## config.mk

```make
export PLATFORM = asap7
export DESIGN_NAME = mem_stage_flat
export DESIGN_NICKNAME = d
export VERILOG_FILES = /design/src/rtl/mem_stage_if.sv /design/src/rtl/mem_stage.sv /design/src/flat_wrapper.sv
export SDC_FILE = /design/constraint.sdc
export NUM_CORES = 1
export LEC_CHECK = 0
export ABC_AREA = 1
export BUFFER_PORTS_ARGS = -buffer_cell BUFx2_ASAP7_75t_R
export CORE_ASPECT_RATIO = 0.5
export CORE_MARGIN = 0.75
export CORE_UTILIZATION = 48
export CORNER = TC
export DETAILED_ROUTE_END_ITERATION = 6
export PLACE_DENSITY_LB_ADDON = 0.05
export SLEW_MARGIN = 15
export SYNTH_ARGS = -nofsm -noshare
export SYNTH_HDL_FRONTEND = slang
export SYNTH_SLANG_ARGS = --single-unit
export TNS_END_PERCENT = 1
```

## constraint.sdc

```tcl
# times in ps, capacitances in fF
create_clock -name clk -period 285 [get_ports clk]
set_input_delay 14.25 -clock clk [delete_from_list [all_inputs] [get_ports clk]]
set_output_delay 14.25 -clock clk [all_outputs]
set_load 1 [all_outputs]
```

## src/rtl/mem_stage_if.sv

```systemverilog
// Data-memory request/acknowledge bus between mem_stage (master) and the data memory (slave).
interface mem_stage_if #(
  parameter int unsigned DATA_W = 32
);
  logic              dmem_req;
  logic              dmem_we;
  logic [DATA_W-1:0] dmem_addr;
  logic [DATA_W-1:0] dmem_wdata;
  logic [DATA_W-1:0] dmem_rdata;
  logic              dmem_ack;

  modport master (
    output dmem_req, dmem_we, dmem_addr, dmem_wdata,
    input  dmem_rdata, dmem_ack
  );

  modport slave (
    input  dmem_req, dmem_we, dmem_addr, dmem_wdata,
    output dmem_rdata, dmem_ack
  );
endinterface

```

## src/rtl/mem_stage.sv

```systemverilog
// MEM pipeline stage: data-memory access over req/ack, branch resolve, MEM/WB register.
// Optional MEM_TIMEOUT_EN adds an ACCESS watchdog with a sticky mem_err output.
module mem_stage #(
  parameter int unsigned DATA_W = 32,
  parameter int unsigned REG_W  = 5
`ifdef MEM_TIMEOUT_EN
  , parameter int unsigned TIMEOUT_CYCLES = 255
`endif
) (
  input  logic              clk,
  input  logic              rst,
  input  logic              branch_in,
  input  logic              jump_in,
  input  logic              MemRead_in,
  input  logic              MemWrite_in,
  input  logic              RegWrite_in,
  input  logic              MemtoReg_in,
  input  logic [DATA_W-1:0] adder_in,
  input  logic [1:0]        aluzero_in,
  input  logic [DATA_W-1:0] alu_in,
  input  logic [DATA_W-1:0] readdata2_in,
  input  logic [REG_W-1:0]  mux_in,
  mem_stage_if.master       dmem,
  output logic              stall,
  output logic              pc_src,
  output logic [DATA_W-1:0] pc_target,
  output logic              valid_out,
  output logic              RegWrite_out,
  output logic              MemtoReg_out,
  output logic [DATA_W-1:0] readdata_out,
  output logic [DATA_W-1:0] alu_out,
  output logic [REG_W-1:0]  mux_out
`ifdef MEM_TIMEOUT_EN
  , output logic            mem_err
`endif
);

  typedef enum logic {IDLE = 1'b0, ACCESS = 1'b1} state_e;

  state_e            state_q, state_d;
  logic              req_q, req_d;
  logic              we_q, we_d;
  logic [DATA_W-1:0] addr_q, addr_d;
  logic [DATA_W-1:0] wdata_q, wdata_d;
  logic              valid_q, valid_d;
  logic              regw_q, regw_d;
  logic              m2r_q, m2r_d;
  logic [DATA_W-1:0] rdata_q, rdata_d;
  logic [DATA_W-1:0] alu_q, alu_d;
  logic [REG_W-1:0]  mux_q, mux_d;
  logic              mem_op_c;
  logic              unused_aluzero_hi;

`ifdef MEM_TIMEOUT_EN
  localparam int unsigned CNT_W = ($clog2(TIMEOUT_CYCLES + 1) > 8) ?
                                  $clog2(TIMEOUT_CYCLES + 1) : 8;
  logic [CNT_W-1:0] cnt_q, cnt_d;
  logic             err_q, err_d;
  logic             timeout_c;

  // Fires in the ACCESS cycle that brings the ACCESS-cycle count to TIMEOUT_CYCLES.
  assign timeout_c = (cnt_q == CNT_W'(TIMEOUT_CYCLES - 1));
  assign mem_err   = err_q;
`endif

  assign mem_op_c          = MemRead_in | MemWrite_in;
  assign pc_src            = jump_in | (branch_in & aluzero_in[0]);
  assign pc_target         = adder_in;
  assign unused_aluzero_hi = aluzero_in[1];

  always_ff @(posedge clk) begin
    if (rst) begin
      state_q <= IDLE;
      req_q   <= 1'b0;
      we_q    <= 1'b0;
      addr_q  <= '0;
      wdata_q <= '0;
      valid_q <= 1'b0;
      regw_q  <= 1'b0;
      m2r_q   <= 1'b0;
      rdata_q <= '0;
      alu_q   <= '0;
      mux_q   <= '0;
`ifdef MEM_TIMEOUT_EN
      cnt_q   <= '0;
      err_q   <= 1'b0;
`endif
    end else begin
      state_q <= state_d;
      req_q   <= req_d;
      we_q    <= we_d;
      addr_q  <= addr_d;
      wdata_q <= wdata_d;
      valid_q <= valid_d;
      regw_q  <= regw_d;
      m2r_q   <= m2r_d;
      rdata_q <= rdata_d;
      alu_q   <= alu_d;
      mux_q   <= mux_d;
`ifdef MEM_TIMEOUT_EN
      cnt_q   <= cnt_d;
      err_q   <= err_d;
`endif
    end
  end

  // Next-state and MEM/WB payload; the MEM/WB default is a bubble.
  always_comb begin
    state_d = state_q;
    req_d   = req_q;
    we_d    = we_q;
    addr_d  = addr_q;
    wdata_d = wdata_q;
    valid_d = 1'b0;
    regw_d  = 1'b0;
    m2r_d   = 1'b0;
    rdata_d = '0;
    alu_d   = '0;
    mux_d   = '0;
    stall   = 1'b0;
`ifdef MEM_TIMEOUT_EN
    cnt_d   = cnt_q;
    err_d   = err_q;
`endif
    case (state_q)
      IDLE: begin
        if (mem_op_c) begin
          stall   = 1'b1;
          state_d = ACCESS;
          req_d   = 1'b1;
          addr_d  = alu_in;
          wdata_d = readdata2_in;
          we_d    = MemWrite_in & ~MemRead_in;
`ifdef MEM_TIMEOUT_EN
          cnt_d   = '0;
`endif
        end else begin
          valid_d = 1'b1;
          regw_d  = RegWrite_in;
          m2r_d   = MemtoReg_in;
          alu_d   = alu_in;
          mux_d   = mux_in;
        end
      end
      ACCESS: begin
        if (dmem.dmem_ack) begin
          state_d = IDLE;
          req_d   = 1'b0;
          valid_d = 1'b1;
          regw_d  = RegWrite_in;
          m2r_d   = MemtoReg_in;
          rdata_d = we_q ? '0 : dmem.dmem_rdata;
          alu_d   = alu_in;
          mux_d   = mux_in;
`ifdef MEM_TIMEOUT_EN
        end else if (timeout_c) begin
          state_d = IDLE;
          req_d   = 1'b0;
          valid_d = 1'b1;
          m2r_d   = MemtoReg_in;
          alu_d   = alu_in;
          mux_d   = mux_in;
          err_d   = 1'b1;
`endif
        end else begin
          stall = 1'b1;
`ifdef MEM_TIMEOUT_EN
          cnt_d = cnt_q + CNT_W'(1);
`endif
        end
      end
      default: state_d = IDLE;
    endcase
  end

  assign dmem.dmem_req   = req_q;
  assign dmem.dmem_we    = we_q;
  assign dmem.dmem_addr  = addr_q;
  assign dmem.dmem_wdata = wdata_q;

  assign valid_out    = valid_q;
  assign RegWrite_out = regw_q;
  assign MemtoReg_out = m2r_q;
  assign readdata_out = rdata_q;
  assign alu_out      = alu_q;
  assign mux_out      = mux_q;

endmodule

```

## src/flat_wrapper.sv

```systemverilog
// flat-port wrapper written by rule: the top's interface ports become plain ports
module mem_stage_flat 
#(
  parameter int unsigned DATA_W = 32,
  parameter int unsigned REG_W  = 5

)
  (clk, rst, branch_in, jump_in, MemRead_in, MemWrite_in, RegWrite_in, MemtoReg_in, adder_in, aluzero_in, alu_in, readdata2_in, mux_in, stall, pc_src, pc_target, valid_out, RegWrite_out, MemtoReg_out, readdata_out, alu_out, mux_out, dmem_dmem_req, dmem_dmem_we, dmem_dmem_addr, dmem_dmem_wdata, dmem_dmem_rdata, dmem_dmem_ack);
  mem_stage_if #(.DATA_W(DATA_W)) dmem_i ();
  input  logic clk;
  input  logic rst;
  input  logic branch_in;
  input  logic jump_in;
  input  logic MemRead_in;
  input  logic MemWrite_in;
  input  logic RegWrite_in;
  input  logic MemtoReg_in;
  input  logic [DATA_W-1:0] adder_in;
  input  logic [1:0] aluzero_in;
  input  logic [DATA_W-1:0] alu_in;
  input  logic [DATA_W-1:0] readdata2_in;
  input  logic [REG_W-1:0] mux_in;
  output logic stall;
  output logic pc_src;
  output logic [DATA_W-1:0] pc_target;
  output logic valid_out;
  output logic RegWrite_out;
  output logic MemtoReg_out;
  output logic [DATA_W-1:0] readdata_out;
  output logic [DATA_W-1:0] alu_out;
  output logic [REG_W-1:0] mux_out;
  output wire logic [$bits(dmem_i.dmem_req)-1:0] dmem_dmem_req;
  output wire logic [$bits(dmem_i.dmem_we)-1:0] dmem_dmem_we;
  output wire logic [$bits(dmem_i.dmem_addr)-1:0] dmem_dmem_addr;
  output wire logic [$bits(dmem_i.dmem_wdata)-1:0] dmem_dmem_wdata;
  input wire logic [$bits(dmem_i.dmem_rdata)-1:0] dmem_dmem_rdata;
  input wire logic [$bits(dmem_i.dmem_ack)-1:0] dmem_dmem_ack;
  assign dmem_dmem_req = dmem_i.dmem_req;
  assign dmem_dmem_we = dmem_i.dmem_we;
  assign dmem_dmem_addr = dmem_i.dmem_addr;
  assign dmem_dmem_wdata = dmem_i.dmem_wdata;
  assign dmem_i.dmem_rdata = dmem_dmem_rdata;
  assign dmem_i.dmem_ack = dmem_dmem_ack;
  mem_stage #(.DATA_W(DATA_W), .REG_W(REG_W)) u_core (.clk(clk), .rst(rst), .branch_in(branch_in), .jump_in(jump_in), .MemRead_in(MemRead_in), .MemWrite_in(MemWrite_in), .RegWrite_in(RegWrite_in), .MemtoReg_in(MemtoReg_in), .adder_in(adder_in), .aluzero_in(aluzero_in), .alu_in(alu_in), .readdata2_in(readdata2_in), .mux_in(mux_in), .dmem(dmem_i), .stall(stall), .pc_src(pc_src), .pc_target(pc_target), .valid_out(valid_out), .RegWrite_out(RegWrite_out), .MemtoReg_out(MemtoReg_out), .readdata_out(readdata_out), .alu_out(alu_out), .mux_out(mux_out));
endmodule
```

==> flow_summary.toml, run 1 <==
[yosys]
synth_flop_cell = "DFFHQNx1"
ys_async_sr_fraction = 0
ys_ff_latch = 139
avgSynthCellArea_um2 = 0.126
synth_common_cells = "181 x INVx1, 139 x DFFHQNx1, 65 x AND2x2, 65 x NOR2x1, 65 x OAI21x1"
yosys.area.top_type = "DFFHQNx1"
syn_area_um2 = 83.0
ys_warn_count = 1
synth_top_cell_area_share = 0.488
synthCells = 658
syn_nets = 802
ys_top_cells_by_area = "DFFHQNx1 49%, INVx1 9.5%, OAI21x1 9.1%"
seq_area_frac_synth = 0.488
ys_types = 18
yosysMostFrequentCell = "INVx1"

[die]
pin_count = 316
core_area_um2 = 171
initial_utilization = 0.487
fp.dieH_um = 10.8
die-area_um2 = 217
row_count = 34
die_width_um = 20.1

[clock_network]
h-tree-depth = 4
cts_buffers = 17
cts_tree = "built"
root_buffer = "BUFx4"
clk_transition_reported_paths_ps = 15
clock_sinks = 139
cts_buffer_depth = 2
cts_resized = 0
clk_latency_ps = 82

[power]
power_density_nw_per_um2 = 11900
p_leak_nw = 122
ir_worst_vdd_uv = 4930

[sta]
grt_setup_unrepaired = "false"
fin_setup_tns_ps = 0
tightestPinTransition_ps = 103
finalHoldViolations = 0
fin_crit_ps = 265
skew_ps = 4.29
fmax_mhz = 3780
slew_viol_final = 0
post-route-period-util = 0.928
slew_headroom = 0.677
finalSetupViolCount = 0

[final_layout]
design_area_um2 = 135
diodes = 0
final_nets = 1441
areaGrowthSynthToFinish_pct = 62.5
drive_gt1_frac = 0.627
nFillCells = 780

[min_path]
hold_path_depth = 5
holdCritPathClass = "in -> reg"

[drt]
drc = 0
totalWireLength_um = 2200
first_iter_violations = 145
wl_per_cell_um = 1.60
dr.pass1.iters = 4
vias_per_cell = 5.51
ant_nets = 0
vias = 7585

[status]
status = "completed"

[setup_path]
path_class = "reg -> out"
end_kind = "output pin"
start_kind = "flop"
crit_slowest_cell = "DFFHQNx1"
critPathMaxFanout = 14
reg2reg_depth = 6
arrival_ps = 250
slowest_delay_ps = 59
cp_cell_sequence = "OAI21x1 > BUFx3 > NAND2x2 > BUFx2"
cp.required_ps = 271

[global_routing]
grt_pass1_vias = 6534
grt_pass1_wl_um = 2900
track_usage = 0.106
grt_max_degree = 47
overflow = 0

[place]
gp_congestion = 0.528
io_buffer_count = 250
postPlaceCellArea_um2 = 98.8
hpwlAfterDp_um = 1200

[flow_run]
cap_violations = 0
[metrics by stage]
step	hold slack, ps	instances	util	power (mW)	setup slack [ps]
detailed placement	28.5	925	0.579	0.917	32.7
finish	1.97	1377	0.791	1.61	20.5
global route	-1.54	1377	0.791	1.65	9.69
CTS	-48.5	1150	0.694	1.55	19.7
global placement	28.5	925	0.579	0.915	34.7
floorplan	10.7	658	-	0.850	78.3
[cell usage in the layout, fill, tap and decap left out]
| cell | count |
|---|---|
| AND2x2 | 65 |
| AND3x1 | 32 |
| AOI211x1 | 1 |
| AOI21x1 | 1 |
| AOI221x1 | 1 |
| BUFx10 | 20 |
| BUFx2 | 670 |
| BUFx24 | 1 |
| BUFx3 | 6 |
| BUFx4 | 1 |
| BUFx4f | 3 |
| BUFx6f | 7 |
| DFFHQNx1 | 139 |
| INVx1 | 181 |
| INVx3 | 4 |
| INVx5 | 3 |
| NAND2x1 | 2 |
| NAND2x2 | 1 |
| NAND3x1 | 1 |
| NOR2x1 | 65 |
| NOR2x2 | 40 |
| OAI21x1 | 65 |
[path summary, 6_finish.rpt]
path	from	end	slack [ps]
worst max-delay path	u_core.state_q$_SDFF_PP0_	stall	20
worst min-delay path	dmem_dmem_rdata[11]	u_core.readdata_out[11]$_SDFF_PP0_	2
worst max register to register	u_core.state_q$_SDFF_PP0_	u_core.alu_out[30]$_SDFF_PP0_	30
worst min register to register	u_core.dmem.dmem_addr[1]$_SDFFE_PP0P_	u_core.dmem.dmem_addr[1]$_SDFFE_PP0P_	69
[where the power goes]
part | internal (mW) | switching, mW
Clock | 0.367 | 0.237
Combinational | 0.194 | 0.163
Sequential | 0.629 | 0.0178
Total | 1.19 | 0.418
[layout make-up]
type                       instances  area, um^2  area share
multi-input combinational        274        28.6       0.212
clock inverter                     6       0.525     0.00389
inverter                         182        7.99      0.0592
timing repair buffer             683        50.4       0.373
sequential                       139        40.5       0.300
tap                               68        1.98      0.0147
clock buffer                      25        4.97      0.0368
[routing by layer]
layer / vias to the layer above / global-route usage / wire, um / part of all wire
M7: - / 0 / 0 / 0
M6: 0 / 0.000289 / 0 / 0
M5: 10 / 0.0540 / 128 / 0.058
M4: 210 / 0.0594 / 259 / 0.12
M3: 558 / 0.209 / 1090 / 0.49
M2: 3686 / 0.199 / 721 / 0.33
M1: 3121 / - / - / -
[timing repair]
item / 4_1_cts / 5_1_grt
setup buffers: 1 / 0
setup endpoints to repair: 1 / 0
hold buffers: 193 / 227
hold endpoints to repair: 138 / 114
[state kept, by name, indices dropped and copies added (netlist names)]
signal and cells:
u_core.state_q 1, u_core.mux_out 5, u_core.dmem.dmem_addr 32, u_core.RegWrite_out 1
u_core.alu_out 32, u_core.MemtoReg_out 1, u_core.dmem.dmem_req 1, u_core.readdata_out 32
u_core.valid_out 1, u_core.dmem.dmem_wdata 32, u_core.dmem.dmem_we 1
[logic make-up after synthesis]
group                  Yosys count  synth area share
AOI/OAI and AO/OA               68            0.0973
buffers and inverters          245             0.168
DFF                            139             0.488
and+or+nand+nor                206             0.247
[worst max-delay path: cells and delay by family, from the launching register on]
| family | cells | cell delay [ps] |
|---|---|---|
| AND/OR/NAND/NOR | 1 | 17 |
| flip-flops | 1 | 59 |
| AO/OA/AOI/OAI | 1 | 28 |
| buffers and inverters | 2 | 62 |
No activity file was read; power rests on OpenSTA's default activity.
==> run 2, diff against run 1 <==
Settings changed: PLACE_DENSITY set to 0.82, PLACE_DENSITY_LB_ADDON 0.05 to not set.
Clock period 285 ps to 300 ps, I/O delays scaled along.
==> run 2 against run 1 <==
  * Via count up 1.1%
  * Routed wire length up 7.5%
  * Clock power up 9.4%
  * Worst hold slack better by 0.77 ps
  * Largest power group is now clock
  * Critical path type unchanged
  * Clock-buffer cell count up 1
  * Global-route usage up 0.24 points
  * Die area unchanged
  * Clock skew up 1.2 ps
==> flow_summary.toml, run 2 (same netlist as run 1, synthesis figures left out) <==
[setup_path]
crit_cells = 4
startpoint = "u_core.state_q$_SDFF_PP0_"
crit_slowest_cell = "DFFHQNx2"
worstReg2RegStart = "u_core.state_q$_SDFF_PP0_"
rr_endpoint = "u_core.dmem.dmem_wdata[11]$_SDFFE_PP0P_"
slowest_delay_ps = 72
path_class = "reg -> out"
crit_buf_inv = 2
rrSetupSlack_ps = 50
cp_cell_sequence = "OAI21x1 > BUFx10 > NAND2x2 > BUFx2"
critPathMaxFanout = 63
cp.required_ps = 285
end_kind = "output pin"
reg2reg_depth = 5
crit_family = "flip-flops"
arrival_ps = 275
start_kind = "flop"

[sta]
skew_ps = 5.45
slew_viol_final = 0
fin_setup_tns_ps = 0
finalSetupViolCount = 0
post-route-period-util = 0.968
fmax_mhz = 3440
fin_crit_ps = 290
slew_headroom = 0.617
finalHoldViolations = 0
tightestPinTransition_ps = 123

[place]
placed_cells = 921
io_buffer_count = 250
postPlaceCellArea_um2 = 98.2
hpwlAfterDp_um = 1180
gp_congestion = 0.546

[drt]
wl_m4_um = 194
wl_m2_um = 685
vias = 7668
dr.pass1.iters = 4
ant_nets = 0
wl_per_cell_um = 1.76
vias_per_cell = 5.72
drc = 0
first_iter_violations = 110
totalWireLength_um = 2360
wl_m3_um = 1310

[global_routing]
grt_pass1_wl_um = 2970
grt_pass1_vias = 6684
grt_max_degree = 68
track_usage = 0.108
overflow = 0

[die]
die_width_um = 20.1
initial_utilization = 0.487
die-area_um2 = 217
pin_count = 316
row_count = 34
core_area_um2 = 171
fp.dieH_um = 10.8

[min_path]
holdCritPathClass = "in -> reg"
min_from = "dmem_dmem_rdata[28]"
min_to = "u_core.readdata_out[28]$_SDFF_PP0_"
hold_path_depth = 5

[clock_network]
cts_tree = "built"
clock_sinks = 139
clk_transition_reported_paths_ps = 17
cts_buffer_depth = 2
cts_setup_buffers = 0
root_buffer = "BUFx4"
clk_latency_ps = 83
cts_buffers = 17
h-tree-depth = 4

[power]
p_leak_nw = 120
ir_worst_vdd_uv = 5150
finalPower_mw = 1.61
power_density_nw_per_um2 = 12100

[final_layout]
nFillCells = 643
design_area_um2 = 133
drive_gt1_frac = 0.617
diodes = 0
utilization = 0.780
fin_cells = 1341
final_common_cell = "BUFx2"
areaGrowthSynthToFinish_pct = 60.2
final_nets = 1404
final_cell_mix = "639 x BUFx2, 181 x INVx1, 138 x DFFHQNx1"

[status]
status = "completed"

[flow_run]
cap_violations = 0
==> run 2: cell count changes in the layout (fill, tap and decap cells not counted) <==
cell / before / now
BUFx10: 20 / 22
BUFx2: 670 / 639
BUFx24: 1 / 3
BUFx3: 6 / 4
BUFx4f: 3 / 0
BUFx6f: 7 / 3
DFFHQNx1: 139 / 138
DFFHQNx2: 0 / 1
INVx3: 4 / 1
INVx5: 3 / 4
INVx6: 0 / 2
==> run 2: area by class of cell <==
type	instances	area, um^2	area share
Clock buffer	26	5.77	0.0434
Sequential cell	139	40.5	0.305
Clock inverter	6	0.642	0.00482
Tap cell	68	1.98	0.0149
Inverter	182	7.99	0.0601
Multi-Input combinational cell	274	28.6	0.215
Timing Repair Buffer	646	47.5	0.357
==> run 2: report_power, final <==
group	total (mW)	internal (mW)	switching, mW
clock network	0.661	0.418	0.243
registers	0.615	0.597	0.0185
logic	0.332	0.176	0.156
total	1.61	1.19	0.418
==> run 2: routing by layer <==
layer,share of wire,vias up,GRT usage
M7,0,-,0
M4,0.082,231,0.0425
M1,-,3048,-
M3,0.56,524,0.252
M2,0.29,3865,0.186
M5,0.072,0,0.0454
M6,0,0,0
==> run 2: worst max-delay path by stage <==
stage,endpoint,slack [ps]
global route,stall,-0.05
floorplan,u_core.dmem.dmem_addr[23]$_SDFFE_PP0P_,93
finish,stall,10
global placement,u_core.dmem.dmem_wdata[5]$_SDFFE_PP0P_,62
detailed placement,u_core.dmem.dmem_wdata[6]$_SDFFE_PP0P_,53
CTS,stall,1
==> run 2: through the flow <==
step / setup slack (ps) / hold slack [ps]
CTS: 1.28 / -46.1
global route: -0.0524 / 0.474
detailed placement: 52.7 / 30.0
global placement: 62.3 / 30.0
floorplan: 93.3 / 11.5
finish: 9.67 / 2.74
==> run 2: repair_timing <==
action / in CTS / in global routing
endpoints found under the hold margin: 138 / 108
hold buffers: 191 / 197
gates resized for setup: 2 / 1
gates cloned: 0 / 0
endpoints found under the setup margin: 1 / 1
==> run 2: worst register-to-register path, delay by kind of cell, from the launching register on <==
kind | cells | stage delay [ps]
DFF | 1 | 76
and+or+nand+nor | 1 | 10
buffers and inverters | 2 | 71
AOI/OAI and AO/OA | 2 | 79
==> run 3, diff against run 2 <==
Settings changed: GPL_TIMING_DRIVEN set to 0.
==> run 3 against run 2 <==
  * Register-to-register slack improved by 10 ps
  * Clock skew hardly changed
  * Via count grew 5.4%
  * Clock power decreased by 7.7%
  * Worst hold slack worse by 1.9 ps
  * Largest cell class unchanged
  * Global-route usage up 0.90 points
  * Die area stayed put
  * Largest power group is now sequential cells
  * Sequential power is essentially flat
  * Critical path depth stayed put
  * First-iteration DRC count up 2.7%
  * Non-clock buffer count increased by 78
==> flow_summary.toml, run 3 (same netlist as run 1, synthesis figures left out) <==
[drt]
wl_m2_um = 770
vias = 8081
dr.pass1.iters = 3
wl_m4_um = 268
wl_per_cell_um = 1.80
wl_m3_um = 1360
totalWireLength_um = 2550
drc = 0
ant_nets = 0
vias_per_cell = 5.69
first_iter_violations = 113

[clock_network]
cts_buffer_depth = 2
clock_sinks = 139
clk_transition_reported_paths_ps = 18
cts_buffers = 17
root_buffer = "BUFx4"
cts_resized = 0
ctsHoldBuffers = 210
cts_tree = "built"
clk_latency_ps = 82
h-tree-depth = 4
cts_setup_buffers = 0

[final_layout]
seqCellArea_um2 = 40.5
drive_gt1_frac = 0.639
final_common_cell = "BUFx2"
nFillCells = 581
final_nets = 1482
multi_input_area_um2 = 28.6
design_area_um2 = 140
final_cell_mix = "698 x BUFx2, 181 x INVx1, 139 x DFFHQNx1"
diodes = 0
areaGrowthSynthToFinish_pct = 68.5

[setup_path]
arrival_ps = 277
end_kind = "output pin"
start_kind = "flop"
cp.required_ps = 285
critPathMaxFanout = 10
path_class = "reg -> out"

[place]
gp_congestion = 0.553
hpwlAfterDp_um = 1370
io_buffer_count = 282
postPlaceCellArea_um2 = 106

[sta]
post-route-period-util = 0.974
fmax_mhz = 3420
fin_crit_ps = 292
grt_setup_unrepaired = "false"
slew_headroom = 0.804
skew_ps = 5.49
slew_viol_final = 0
holdWs_ps = 0.873
finalHoldViolations = 0
finalSetupViolCount = 0
fin_setup_tns_ps = 0
tightestPinTransition_ps = 62.6

[status]
status = "completed"

[die]
fp.dieH_um = 10.8
die-area_um2 = 217
pin_count = 316
initial_utilization = 0.487
core_area_um2 = 171
die_width_um = 20.1
row_count = 34

[power]
p_leak_nw = 126
ir_worst_vdd_uv = 6240
clkPwrFrac = 0.384
power_frac_seq = 0.387
power_density_nw_per_um2 = 11300
intPower_mw = 1.13
swShare = 0.285
switching_power_uw = 452
combPwrFrac = 0.229

[global_routing]
grt_pass1_wl_um = 3250
grt_pass1_vias = 7284
track_usage = 0.117
grt_max_degree = 17
overflow = 0

[min_path]
holdCritPathClass = "in -> reg"

[flow_run]
cap_violations = 0
-- run 3: cell types whose count changed in the layout (fill, tap and decap cells not counted), sizes merged --
cell     delta
INV         +2
BUF        +72
CKINVDC     +4
-- run 3: through the flow --
stage,instances,setup slack [ps],power (mW),utilization
after global placement,1008,78.2,0.899,0.619
after global routing,1419,3.24,1.62,0.820
final,1419,7.71,1.59,0.820
after CTS,1250,17.8,1.54,0.748
after detailed placement,1008,77.5,0.902,0.619
after floorplan,658,93.3,0.807,-
-- run 3: final cells by class --
class                           count  share of cell area
Timing Repair Buffer              661               0.344
Sequential cell                   139               0.290
Multi-Input combinational cell    274               0.204
Inverter                          182              0.0570
Buffer                             63              0.0426
Clock buffer                       20              0.0318
Clock inverter                     12              0.0161
Tap cell                           68              0.0142
-- run 3: power by group through the flow --
stage                     clock, mW  combinational (mW)  sequential (mW)
after floorplan                   0               0.179            0.628
after global placement            0               0.269            0.630
after detailed placement          0               0.271            0.631
after CTS                     0.610               0.315            0.613
after global routing          0.626               0.378            0.615
final                         0.610               0.363            0.614
-- run 3: path summary, 6_finish.rpt --
kind | startpoint | to | slack [ps] | depth (start not counted)
max | u_core.state_q$_SDFF_PP0_ | stall | 8 | 4
min | dmem_dmem_rdata[29] | u_core.readdata_out[29]$_SDFF_PP0_ | 0.9 | 5
max reg2reg | u_core.state_q$_SDFF_PP0_ | u_core.dmem.dmem_wdata[20]$_SDFFE_PP0P_ | 59 | 6
min reg2reg | u_core.dmem.dmem_addr[15]$_SDFFE_PP0P_ | u_core.dmem.dmem_addr[15]$_SDFFE_PP0P_ | 69 | 2
-- run 3: critical path, stage by stage, from the launching register on --
cell,delay (ps)
DFFHQNx1,77
OAI21x1,39
BUFx3,40
NAND2x2,15
BUFx2,22
-- run 3: layer usage --
metal  track usage  up-vias  part of all wire
M1               -     3204                 -
M2           0.212     4059              0.30
M3           0.265      619              0.53
M4          0.0478      197              0.10
M5          0.0446        2             0.062
M6               0        0                 0
M7               0        -                 0
